===== config.mk =====
export PLATFORM = ihp-sg13g2
export DESIGN_NAME = mem_port_ctrl
export DESIGN_NICKNAME = d
export VERILOG_FILES = /design/src/rtl/mem_port_ctrl.sv
export SDC_FILE = /design/constraint.sdc
export NUM_CORES = 1
export LEC_CHECK = 0
export ABC_AREA = 1
export BUFFER_PORTS_ARGS = -buffer_cell sg13g2_buf_4
export CAP_MARGIN = 20
export CORE_UTILIZATION = 31
export DETAILED_ROUTE_END_ITERATION = 8
export HOLD_SLACK_MARGIN = 0.06
export SLEW_MARGIN = 25
export SYNTH_ARGS = -nofsm -noshare
export SYNTH_HDL_FRONTEND = slang
export SYNTH_SLANG_ARGS = --single-unit

===== constraint.sdc =====
create_clock -name clk -period 3.8 [get_ports clk]
set_clock_uncertainty 0.2 [all_clocks]
set_input_delay 0.38 -clock clk [delete_from_list [all_inputs] [get_ports clk]]
set_output_delay 0.38 -clock clk [all_outputs]
set_load 0.05 [all_outputs]

===== src/rtl/mem_port_ctrl.sv =====
// Word-granular RAM initiator for CPU byte/half/word loads and stores.
// Sub-word stores use read-modify-write; loads return lane-extracted, extended data.
module mem_port_ctrl #(
  parameter int unsigned ADDR_W = 11
) (
  input  logic              clk,
  input  logic              rst,
  input  logic              mem_req,
  input  logic              mem_we,
  input  logic [1:0]        mem_size,
  input  logic              mem_unsigned,
  input  logic [31:0]       mem_addr,
  input  logic [31:0]       mem_wdata,
  output logic [31:0]       mem_rdata,
  output logic              mem_ready,
  output logic              mem_err,
  output logic              ram_we,
  output logic [ADDR_W-1:0] ram_addr,
  output logic [31:0]       ram_din,
  input  logic [31:0]       ram_dout
);

  localparam logic [3:0] IDLE      = 4'd0;
  localparam logic [3:0] RD_ADDR   = 4'd1;
  localparam logic [3:0] RD_CAP    = 4'd2;
  localparam logic [3:0] RD_DONE   = 4'd3;
  localparam logic [3:0] WR_WORD   = 4'd4;
  localparam logic [3:0] RMW_ADDR  = 4'd5;
  localparam logic [3:0] RMW_MERGE = 4'd6;
  localparam logic [3:0] RMW_WR    = 4'd7;
  localparam logic [3:0] ERR       = 4'd8;

  localparam logic [1:0] SZ_BYTE = 2'b00;
  localparam logic [1:0] SZ_HALF = 2'b01;
  localparam logic [1:0] SZ_WORD = 2'b10;

  logic [3:0]        state_q, state_d;
  logic [1:0]        size_q, size_d;
  logic              uns_q, uns_d;
  logic [1:0]        off_q, off_d;
  logic [31:0]       wdata_q, wdata_d;
  logic [31:0]       mem_rdata_d, ram_din_d;
  logic              mem_ready_d, mem_err_d, ram_we_d;
  logic [ADDR_W-1:0] ram_addr_d;

  logic        req_err_c;
  logic [4:0]  byte_sh_c, half_sh_c;
  logic [7:0]  byte_v_c;
  logic [15:0] half_v_c;
  logic [31:0] load_v_c, lane_mask_c, merged_c;

  // Request legality: size, natural alignment and address range
  assign req_err_c = (mem_size == 2'b11)
                  || ((mem_size == SZ_HALF) && mem_addr[0])
                  || ((mem_size == SZ_WORD) && (mem_addr[1:0] != 2'b00))
                  || ((mem_addr >> (ADDR_W + 2)) != 32'd0);

  assign byte_sh_c = {off_q, 3'b000};
  assign half_sh_c = {off_q[1], 4'b0000};
  assign byte_v_c  = ram_dout[byte_sh_c +: 8];
  assign half_v_c  = ram_dout[half_sh_c +: 16];

  // Lane extraction and extension for loads
  always_comb begin
    load_v_c    = ram_dout;
    lane_mask_c = 32'hFFFF_FFFF;
    case (size_q)
      SZ_BYTE: begin
        load_v_c    = mem_unsigned_ext8(byte_v_c, uns_q);
        lane_mask_c = 32'h0000_00FF << byte_sh_c;
      end
      SZ_HALF: begin
        load_v_c    = uns_q ? {16'd0, half_v_c} : {{16{half_v_c[15]}}, half_v_c};
        lane_mask_c = 32'h0000_FFFF << half_sh_c;
      end
      default: ;
    endcase
  end

  assign merged_c = (ram_dout & ~lane_mask_c) | ((wdata_q << byte_sh_c) & lane_mask_c);

  function automatic logic [31:0] mem_unsigned_ext8(input logic [7:0] b, input logic uns);
    return uns ? {24'd0, b} : {{24{b[7]}}, b};
  endfunction

  // Next-state and registered-output logic
  always_comb begin
    state_d     = state_q;
    size_d      = size_q;
    uns_d       = uns_q;
    off_d       = off_q;
    wdata_d     = wdata_q;
    mem_rdata_d = mem_rdata;
    ram_addr_d  = ram_addr;
    ram_din_d   = ram_din;
    mem_ready_d = 1'b0;
    mem_err_d   = 1'b0;
    ram_we_d    = 1'b0;
    case (state_q)
      IDLE: begin
        if (mem_req) begin
          size_d  = mem_size;
          uns_d   = mem_unsigned;
          off_d   = mem_addr[1:0];
          wdata_d = mem_wdata;
          if (req_err_c) begin
            state_d     = ERR;
            mem_ready_d = 1'b1;
            mem_err_d   = 1'b1;
          end else begin
            ram_addr_d = mem_addr[ADDR_W+1:2];
            if (!mem_we) begin
              state_d = RD_ADDR;
            end else if (mem_size == SZ_WORD) begin
              state_d     = WR_WORD;
              ram_we_d    = 1'b1;
              ram_din_d   = mem_wdata;
              mem_ready_d = 1'b1;
            end else begin
              state_d = RMW_ADDR;
            end
          end
        end
      end
      RD_ADDR:  state_d = RD_CAP;
      RD_CAP: begin
        state_d     = RD_DONE;
        mem_rdata_d = load_v_c;
        mem_ready_d = 1'b1;
      end
      RMW_ADDR: state_d = RMW_MERGE;
      RMW_MERGE: begin
        state_d     = RMW_WR;
        ram_din_d   = merged_c;
        ram_we_d    = 1'b1;
        mem_ready_d = 1'b1;
      end
      RD_DONE, WR_WORD, RMW_WR, ERR: state_d = IDLE;
      default: state_d = IDLE;
    endcase
  end

  always_ff @(posedge clk or posedge rst) begin
    if (rst) begin
      state_q   <= IDLE;
      size_q    <= 2'b00;
      uns_q     <= 1'b0;
      off_q     <= 2'b00;
      wdata_q   <= 32'd0;
      mem_rdata <= 32'd0;
      mem_ready <= 1'b0;
      mem_err   <= 1'b0;
      ram_we    <= 1'b0;
      ram_addr  <= '0;
      ram_din   <= 32'd0;
    end else begin
      state_q   <= state_d;
      size_q    <= size_d;
      uns_q     <= uns_d;
      off_q     <= off_d;
      wdata_q   <= wdata_d;
      mem_rdata <= mem_rdata_d;
      mem_ready <= mem_ready_d;
      mem_err   <= mem_err_d;
      ram_we    <= ram_we_d;
      ram_addr  <= ram_addr_d;
      ram_din   <= ram_din_d;
    end
  end

endmodule


==> results of run 1 <==
## flip-flops by register name, indices dropped and copies added (netlist names)
| register | count |
|---|---|
| off_q | 2 |
| wdata_q | 32 |
| ram_addr | 11 |
| uns_q | 1 |
| ram_din | 32 |
| ram_we | 1 |
| mem_rdata | 32 |
| mem_err | 1 |
| state_q | 4 |
| size_q | 2 |
| mem_ready | 1 |
## cell families after synthesis
kind of cell	after synthesis	synth area share (%)
simple gates	381	25.16
buf+inv	166	10.39
flops	119	48.29
compound gates	166	13.75
mux	16	2.405
## cells in the final DEF (no fill, tap or decap), drive strengths merged, types with 3 or more instances in the layout
cell,Yosys,routed
nand2,203,203
nand3,108,108
a22oi,48,48
buf,58,323
o21ai,59,59
mux2,16,16
nor3,11,11
dfrbpq,119,119
nor2b,3,3
dlygate4sd3,0,74
nor2,47,47
a221oi,11,11
inv,108,117
and2,3,3
a21oi,47,47
## layout make-up
type	count	area, µm²
Clock buffer	49	1504
Clock inverter	9	48.99
Fill cell	2270	20460
Inverter	108	596.9
Multi-Input combinational cell	563	4990
Sequential cell	119	5830
Timing Repair Buffer	348	4505
## report_power, final
group,total [mW],switching (mW),internal [mW]
registers,2.34,0.129,2.22
clock network,1.75,0.496,1.25
logic,1.79,1.16,0.633
## worst min-delay path by stage
stage	from	endpoint	slack [ns]
2_1_floorplan	wdata_q[24]$_DFFE_PP0P_	wdata_q[24]$_DFFE_PP0P_	0.08
3_3_place_gp	mem_rdata[28]$_DFFE_PP0P_	mem_rdata[28]$_DFFE_PP0P_	0.09
3_5_place_dp	mem_rdata[30]$_DFFE_PP0P_	mem_rdata[30]$_DFFE_PP0P_	0.09
4_1_cts	ram_dout[10]	mem_rdata[10]$_DFFE_PP0P_	0.06
5_1_grt	ram_dout[11]	mem_rdata[11]$_DFFE_PP0P_	0.09
6_report	ram_dout[11]	mem_rdata[11]$_DFFE_PP0P_	0.09
## per-stage QoR
stage                     area (µm²)  util (%)
final                          17470     46.06
after global routing           17470     46.06
after CTS                      17460     46.02
after detailed placement       14710     38.78
after global placement         14710     38.78
after floorplan                12070         -
## worst max-delay path: stages
cell,delay [ns]
sg13g2_dlygate4sd3_1,0.35
sg13g2_buf_4,0.09
sg13g2_inv_1,0.03
sg13g2_nand2_1,0.06
sg13g2_nor2_1,0.04
sg13g2_nor2_1,0.05
sg13g2_nand2_1,0.06
sg13g2_nor2_2,0.13
sg13g2_nand3_1,0.12
sg13g2_nand2_2,0.09
sg13g2_buf_1,0.19
sg13g2_buf_1,0.19
sg13g2_buf_1,0.17
sg13g2_nand3_1,0.10
sg13g2_nand2_1,0.05
## routing by layer
layer	part of all wire, %	track usage, %	vias to the layer above	wire, µm
Metal1	-	-	3586	-
Metal2	49	19.31	3029	16690
Metal3	47	13.96	157	15940
Metal4	3.3	0.4195	0	1096
Metal5	0	0	-	0
==> impl_metrics.xml, run 1 <==
<?xml version="1.0" encoding="UTF-8"?>
<metrics>
  <group name="routing">
    <metric name="viasPerCell" unit="">5.662</metric>
    <metric name="number_of_vias_in_the_routed_layout" unit="">6772</metric>
    <metric name="remaining_drc_errors" unit="">0</metric>
    <metric name="routed_wire_length_per_instance" unit="µm">28.19</metric>
    <metric name="drt_iter0_drc" unit="">366</metric>
    <metric name="antenna_left" unit="">0</metric>
    <metric name="dr.pass1.iters" unit="">4</metric>
    <metric name="detail_route.wirelength" unit="mm">33.72</metric>
  </group>
  <group name="clock_tree">
    <metric name="postCtsHoldBufs" unit="">73</metric>
    <metric name="tritoncts" unit="">done</metric>
    <metric name="cts_post_setup_buffers_inserted" unit="">0</metric>
    <metric name="cts.clk_slew.worst_paths" unit="ns">0.02</metric>
    <metric name="cts-buffers-inserted" unit="">49</metric>
    <metric name="clk_root_buffer_cell" unit="">sg13g2_buf_8</metric>
    <metric name="clkSinkCount" unit="">119</metric>
    <metric name="cts_buffer_depth" unit="">3</metric>
    <metric name="worst_skew_pair.late_latency" unit="ns">0.36</metric>
    <metric name="cts_htree_levels" unit="">5</metric>
    <metric name="cts_resized" unit="">0</metric>
  </group>
  <group name="yosys">
    <metric name="synth.distinct_cells" unit="">27</metric>
    <metric name="yosys_most_used_dff" unit="">sg13g2_dfrbpq_1</metric>
    <metric name="syn-num-nets" unit="">951</metric>
    <metric name="most_repeated_cell_in_the_gate_level_netlist_after_synthesis" unit="">sg13g2_nand2_1</metric>
    <metric name="ranking_of_synthesized_cells_by_area" unit="">sg13g2_dfrbpq_1 (48%), sg13g2_nand2_1 (12%), sg13g2_nand3_1 (8.1%)</metric>
    <metric name="synth_largest_type_area_fraction" unit="%">48.29</metric>
    <metric name="syn-mean-instance-area" unit="µm²">14.24</metric>
    <metric name="postSynthCellCount" unit="">848</metric>
    <metric name="synth_sequential_area_ratio" unit="%">48.29</metric>
    <metric name="library_cell_with_the_largest_summed_area_after_synthesis" unit="">sg13g2_dfrbpq_1</metric>
    <metric name="netlist_area" unit="mm²">0.01207</metric>
    <metric name="post_synth_most_frequent_cells" unit="">sg13g2_nand2_1 (200), sg13g2_dfrbpq_1 (119), sg13g2_nand3_1 (108)</metric>
    <metric name="ys_ff_latch" unit="">119</metric>
    <metric name="yosys_warnings" unit="">1</metric>
  </group>
  <group name="setup_path">
    <metric name="worst_r2r_endpoint" unit="">wdata_q[10]$_DFFE_PP0P_</metric>
    <metric name="r2r_slack" unit="ns">1.81</metric>
    <metric name="arrival" unit="ns">2.10</metric>
    <metric name="timing.critical_path.to" unit="">ram_din[12]$_DFFE_PP0P_</metric>
    <metric name="cp-start-kind" unit="">input port</metric>
    <metric name="r2r.worst_path.cells" unit="">10</metric>
    <metric name="crit_fanout" unit="">8</metric>
    <metric name="critical_path.startpoint" unit="">mem_size[0]</metric>
    <metric name="timing.critical_path.required" unit="ns">3.85</metric>
    <metric name="timing.critical_path.to_type" unit="">flip-flop</metric>
    <metric name="r2r_startpoint" unit="">state_q[2]$_DFFE_PP0P_</metric>
    <metric name="worst-setup-path-type" unit="">input port to flip-flop</metric>
  </group>
  <group name="placement">
    <metric name="numPlacedInstances" unit="">1064</metric>
    <metric name="io_buffers" unit="">180</metric>
    <metric name="finalWeightedCongestion" unit="">0.5642</metric>
    <metric name="estimated_wirelength_of_the_detail_placed_design" unit="mm">27.26</metric>
    <metric name="place_ws" unit="ns">1.724</metric>
  </group>
  <group name="sta">
    <metric name="period_share" unit="%">53.97</metric>
    <metric name="tightestPinTransition" unit="ns">0.4430</metric>
    <metric name="worst_hold_slack" unit="ns">0.09098</metric>
    <metric name="totalNegativeSetupSlack" unit="ns">0</metric>
    <metric name="drv_fanout" unit="">1</metric>
    <metric name="report.final.slew_viol_count" unit="">0</metric>
    <metric name="rsz0062_at_grt" unit="">false</metric>
    <metric name="hold_viol" unit="">0</metric>
    <metric name="setup_viol" unit="">0</metric>
    <metric name="slew_headroom" unit="%">82.33</metric>
    <metric name="final_critical_path_setup_slack" unit="ns">1.749</metric>
    <metric name="min_period" unit="ns">2.051</metric>
    <metric name="fmax" unit="MHz">487.6</metric>
  </group>
  <group name="floorplan">
    <metric name="fp.coreArea" unit="mm²">0.03794</metric>
    <metric name="boundaryPins" unit="">181</metric>
    <metric name="start_util" unit="%">31.82</metric>
    <metric name="n_tap_cell" unit="">0</metric>
    <metric name="die_width" unit="µm">232.3</metric>
    <metric name="design.die.area" unit="mm²">0.05398</metric>
    <metric name="rows" unit="">51</metric>
    <metric name="die_y" unit="µm">232.3</metric>
  </group>
  <group name="final_layout">
    <metric name="fin_cells" unit="">1196</metric>
    <metric name="layout.nets" unit="">1292</metric>
    <metric name="area_growth" unit="%">44.74</metric>
    <metric name="drive_above_1_share" unit="%">20.32</metric>
    <metric name="antenna_diode_count" unit="">0</metric>
  </group>
  <group name="global_routing">
    <metric name="grt_antenna_before_repair" unit="">0</metric>
    <metric name="grt_start_max_net_pins" unit="">17</metric>
    <metric name="grt_util_all_layers" unit="%">8.285</metric>
    <metric name="number_of_global_route_vias_before_repair" unit="">7322</metric>
    <metric name="grt_first_pass_wirelength" unit="mm">51.02</metric>
    <metric name="grt_overflow_total" unit="">0</metric>
  </group>
  <group name="run_status">
    <metric name="status" unit="">finished with violations</metric>
    <metric name="failing_checks" unit="">max-fanout violations</metric>
  </group>
  <group name="worst_hold_path">
    <metric name="min_path_type" unit="">input port to flip-flop</metric>
    <metric name="timing.hold.worst_path_depth" unit="">3</metric>
  </group>
  <group name="run">
    <metric name="max_cap_violations" unit="">0</metric>
  </group>
  <group name="power">
    <metric name="post-layout-total-power" unit="mW">5.886</metric>
    <metric name="cellLeakagePower" unit="nW">1418</metric>
    <metric name="vdd.ir_drop.worst" unit="µV">9243</metric>
    <metric name="power.density" unit="mW/mm²">336.8</metric>
  </group>
</metrics>
(Power assumes the default switching activity.)
==> inputs of run 2 (changes only) <==
clock period = 1.8 ns   (was 3.8 ns; I/O delays follow)
==> run 2 against run 1 <==
Effect of this change:
- the run still ends with max-fanout violations unresolved
- total power up 110%
- first-iteration DRC count grew 35%
- combinational power rose by 120%
- register-to-register slack worse by 1.8 ns
- critical path depth shrank 9
- utilization is 1.5 points higher
- worst setup slack got worse by 1.7 ns
- global-route usage is 0.33 points higher
- routed wire length increased by 4.3%
- cell count is 3.8% higher
- design area grew 3.3%
- count of clock-buffer cells in the layout unchanged
- largest power group unchanged
==> impl_metrics.xml, run 2 (synthesis results as in run 1) <==
<?xml version="1.0" encoding="UTF-8"?>
<metrics>
  <group name="setup_path">
    <metric name="worst-setup-path-type" unit="">flip-flop to flip-flop</metric>
    <metric name="slowest_cell_on_the_critical_path" unit="">sg13g2_dlygate4sd3_1</metric>
    <metric name="worst-path-buf-inv" unit="">2</metric>
    <metric name="timing.critical_path.required" unit="ns">1.85</metric>
    <metric name="arrival" unit="ns">1.80</metric>
    <metric name="crit_path_max_incr_delay" unit="ns">0.40</metric>
    <metric name="crit_fanout" unit="">7</metric>
    <metric name="worst_path_dominant_cell_family" unit="">buffers and inverters</metric>
    <metric name="cp-start-kind" unit="">flip-flop</metric>
    <metric name="timing.critical_path.to_type" unit="">flip-flop</metric>
    <metric name="ordered_cell_list_for_the_critical_path" unit="">nor2_2 &gt; nand3b_1 &gt; buf_1 &gt; nor3_1 &gt; a22oi_1 &gt; dlygate4sd3_1</metric>
  </group>
  <group name="routing">
    <metric name="wirelength_metal2" unit="mm">17.60</metric>
    <metric name="detail_route.wirelength" unit="mm">35.18</metric>
    <metric name="dr.pass1.iters" unit="">5</metric>
    <metric name="metal3_wirelength_from_detailed_routing" unit="mm">16.00</metric>
    <metric name="antenna_left" unit="">0</metric>
    <metric name="drt_iter0_drc" unit="">494</metric>
    <metric name="viasPerCell" unit="">5.714</metric>
    <metric name="metal4WireLength" unit="mm">1.543</metric>
    <metric name="number_of_vias_in_the_routed_layout" unit="">7097</metric>
    <metric name="dr.max_layer_used" unit="">Metal5</metric>
    <metric name="routed_wire_length_per_instance" unit="µm">28.32</metric>
    <metric name="remaining_drc_errors" unit="">0</metric>
  </group>
  <group name="power">
    <metric name="post-layout-total-power" unit="mW">12.62</metric>
    <metric name="p_comb_share" unit="%">31.2</metric>
    <metric name="power.switching" unit="mW">3.859</metric>
    <metric name="cell_internal_pwr" unit="mW">8.756</metric>
    <metric name="sw_frac_of_total" unit="%">30.59</metric>
    <metric name="vdd.ir_drop.worst" unit="µV">18650</metric>
    <metric name="cellLeakagePower" unit="nW">1390</metric>
    <metric name="seq_power_share" unit="%">39.3</metric>
    <metric name="power_frac_clock" unit="%">29.5</metric>
    <metric name="power.density" unit="mW/mm²">699.0</metric>
  </group>
  <group name="placement">
    <metric name="finalWeightedCongestion" unit="">0.5566</metric>
    <metric name="io_buffers" unit="">180</metric>
    <metric name="estimated_wirelength_of_the_detail_placed_design" unit="mm">27.90</metric>
    <metric name="postPlaceCellArea" unit="mm²">0.01493</metric>
  </group>
  <group name="run_status">
    <metric name="failing_checks" unit="">max-fanout violations</metric>
    <metric name="status" unit="">finished with violations</metric>
  </group>
  <group name="final_layout">
    <metric name="core_occupancy_in_the_finished_layout" unit="%">47.58</metric>
    <metric name="final_design_area_excluding_fillers" unit="mm²">0.01805</metric>
    <metric name="drive_above_1_share" unit="%">20.77</metric>
    <metric name="layout.nets" unit="">1338</metric>
    <metric name="final_common_cell" unit="">sg13g2_nand2_1</metric>
    <metric name="antenna_diode_count" unit="">0</metric>
    <metric name="largestRegisters" unit="">mem_rdata x32, ram_din x32, wdata_q x32</metric>
    <metric name="area_growth" unit="%">49.50</metric>
    <metric name="layout.cells.most_common_list" unit="">sg13g2_nand2_1 (199), sg13g2_buf_4 (183), sg13g2_dfrbpq_1 (119)</metric>
  </group>
  <group name="floorplan">
    <metric name="die_y" unit="µm">232.3</metric>
    <metric name="boundaryPins" unit="">181</metric>
    <metric name="start_util" unit="%">31.82</metric>
    <metric name="n_tap_cell" unit="">0</metric>
    <metric name="design.die.area" unit="mm²">0.05398</metric>
    <metric name="fp.coreArea" unit="mm²">0.03794</metric>
    <metric name="die_width" unit="µm">232.3</metric>
    <metric name="rows" unit="">51</metric>
  </group>
  <group name="sta">
    <metric name="setup_viol" unit="">0</metric>
    <metric name="totalNegativeSetupSlack" unit="ns">0</metric>
    <metric name="report.final.slew_viol_count" unit="">0</metric>
    <metric name="hold_viol" unit="">0</metric>
    <metric name="slew_headroom" unit="%">86.47</metric>
    <metric name="fmax" unit="MHz">571.5</metric>
    <metric name="rsz0062_at_grt" unit="">true</metric>
    <metric name="drv_fanout" unit="">1</metric>
    <metric name="min_period" unit="ns">1.750</metric>
    <metric name="period_share" unit="%">97.22</metric>
    <metric name="tightestPinTransition" unit="ns">0.3392</metric>
  </group>
  <group name="clock_tree">
    <metric name="cts-buffers-inserted" unit="">49</metric>
    <metric name="cts_buffer_depth" unit="">3</metric>
    <metric name="worst_skew_pair.late_latency" unit="ns">0.37</metric>
    <metric name="clkSinkCount" unit="">119</metric>
    <metric name="cts_htree_levels" unit="">5</metric>
    <metric name="clk_root_buffer_cell" unit="">sg13g2_buf_8</metric>
    <metric name="cts.clk_slew.worst_paths" unit="ns">0.02</metric>
    <metric name="tritoncts" unit="">done</metric>
  </group>
  <group name="global_routing">
    <metric name="grt_overflow_total" unit="">0</metric>
    <metric name="number_of_global_route_vias_before_repair" unit="">7365</metric>
    <metric name="grt_start_max_net_pins" unit="">17</metric>
    <metric name="grt_first_pass_wirelength" unit="mm">52.51</metric>
    <metric name="grt_util_all_layers" unit="%">8.613</metric>
    <metric name="grt_antenna_before_repair" unit="">0</metric>
  </group>
  <group name="run">
    <metric name="max_cap_violations" unit="">0</metric>
  </group>
  <group name="worst_hold_path">
    <metric name="min_path_type" unit="">input port to flip-flop</metric>
  </group>
</metrics>
==> run 2: changes by cell type in the layout (fill, tap and decap cells not counted), sizes merged <==
cell	previous run	this run
buf	323	348
dlygate4sd3	74	95
==> run 2: through the flow <==
| step | hold slack (ns) | std cells | worst slack, ns |
|---|---|---|---|
| finish | 0.09173 | 1242 | 0.05010 |
| global route | 0.1104 | 1242 | -0.01557 |
| CTS | 0.06094 | 1241 | 0.03983 |
| detailed placement | 0.09188 | 1088 | 0.2051 |
| global placement | 0.09231 | 1088 | 0.2210 |
| floorplan | 0.07939 | 848 | 0.1686 |
==> run 2: final timing paths <==
kind	cells after the start	start	slack (ns)	to
setup reg to reg	6	state_q[2]$_DFFE_PP0P_	0.05	mem_rdata[1]$_DFFE_PP0P_
hold / removal	9	mem_addr[28]	0.09	state_q[0]$_DFFE_PP0P_
max in group asynchronous	5	rst	0.61	wdata_q[29]$_DFFE_PP0P_
hold reg to reg	2	ram_din[10]$_DFFE_PP0P_	0.10	ram_din[10]$_DFFE_PP0P_
min in group asynchronous	3	rst	0.29	mem_rdata[6]$_DFFE_PP0P_
setup / recovery	6	state_q[2]$_DFFE_PP0P_	0.05	mem_rdata[1]$_DFFE_PP0P_
==> run 2: what timing repair did <==
action	4_1_cts	5_1_grt
endpoints found under the setup margin	0	7
gates resized for setup	0	3
hold buffers	95	0
setup buffers	0	1
hold endpoints to repair	122	0
==> run 2: power by group through the flow <==
stage	combinational, mW	clock [mW]	sequential (mW)
6_report	3.94	3.72	4.96
5_1_grt	4.28	3.90	5.02
4_1_cts	3.90	3.74	4.97
3_5_place_dp	3.71	0	4.99
3_3_place_gp	3.69	0	4.98
2_1_floorplan	1.84	0	5.54
==> run 2: worst register-to-register path, stage delays in order, from the launching register on <==
cell and delay [ns]:
sg13g2_dfrbpq_1 0.20, sg13g2_nor2_2 0.09, sg13g2_nand3b_1 0.29, sg13g2_buf_1 0.20, sg13g2_nor3_1 0.18, sg13g2_a22oi_1 0.08, sg13g2_dlygate4sd3_1 0.40
==> run 2: routing by layer <==
layer   global-route usage, %  vias to the layer above
Metal5                      0                        -
Metal4                 0.2501                        8
Metal3                  14.16                      225
Metal2                  20.73                     3180
Metal1                      -                     3684
==> run 2: layout make-up <==
cell class / count / area (µm²)
inverters: 108 / 598.8
clock buffers: 49 / 1504
clock inverters: 9 / 48.99
multi-input cells: 563 / 5000
fillers: 2269 / 19890
repair buffers: 394 / 5068
flip-flops and latches: 119 / 5830
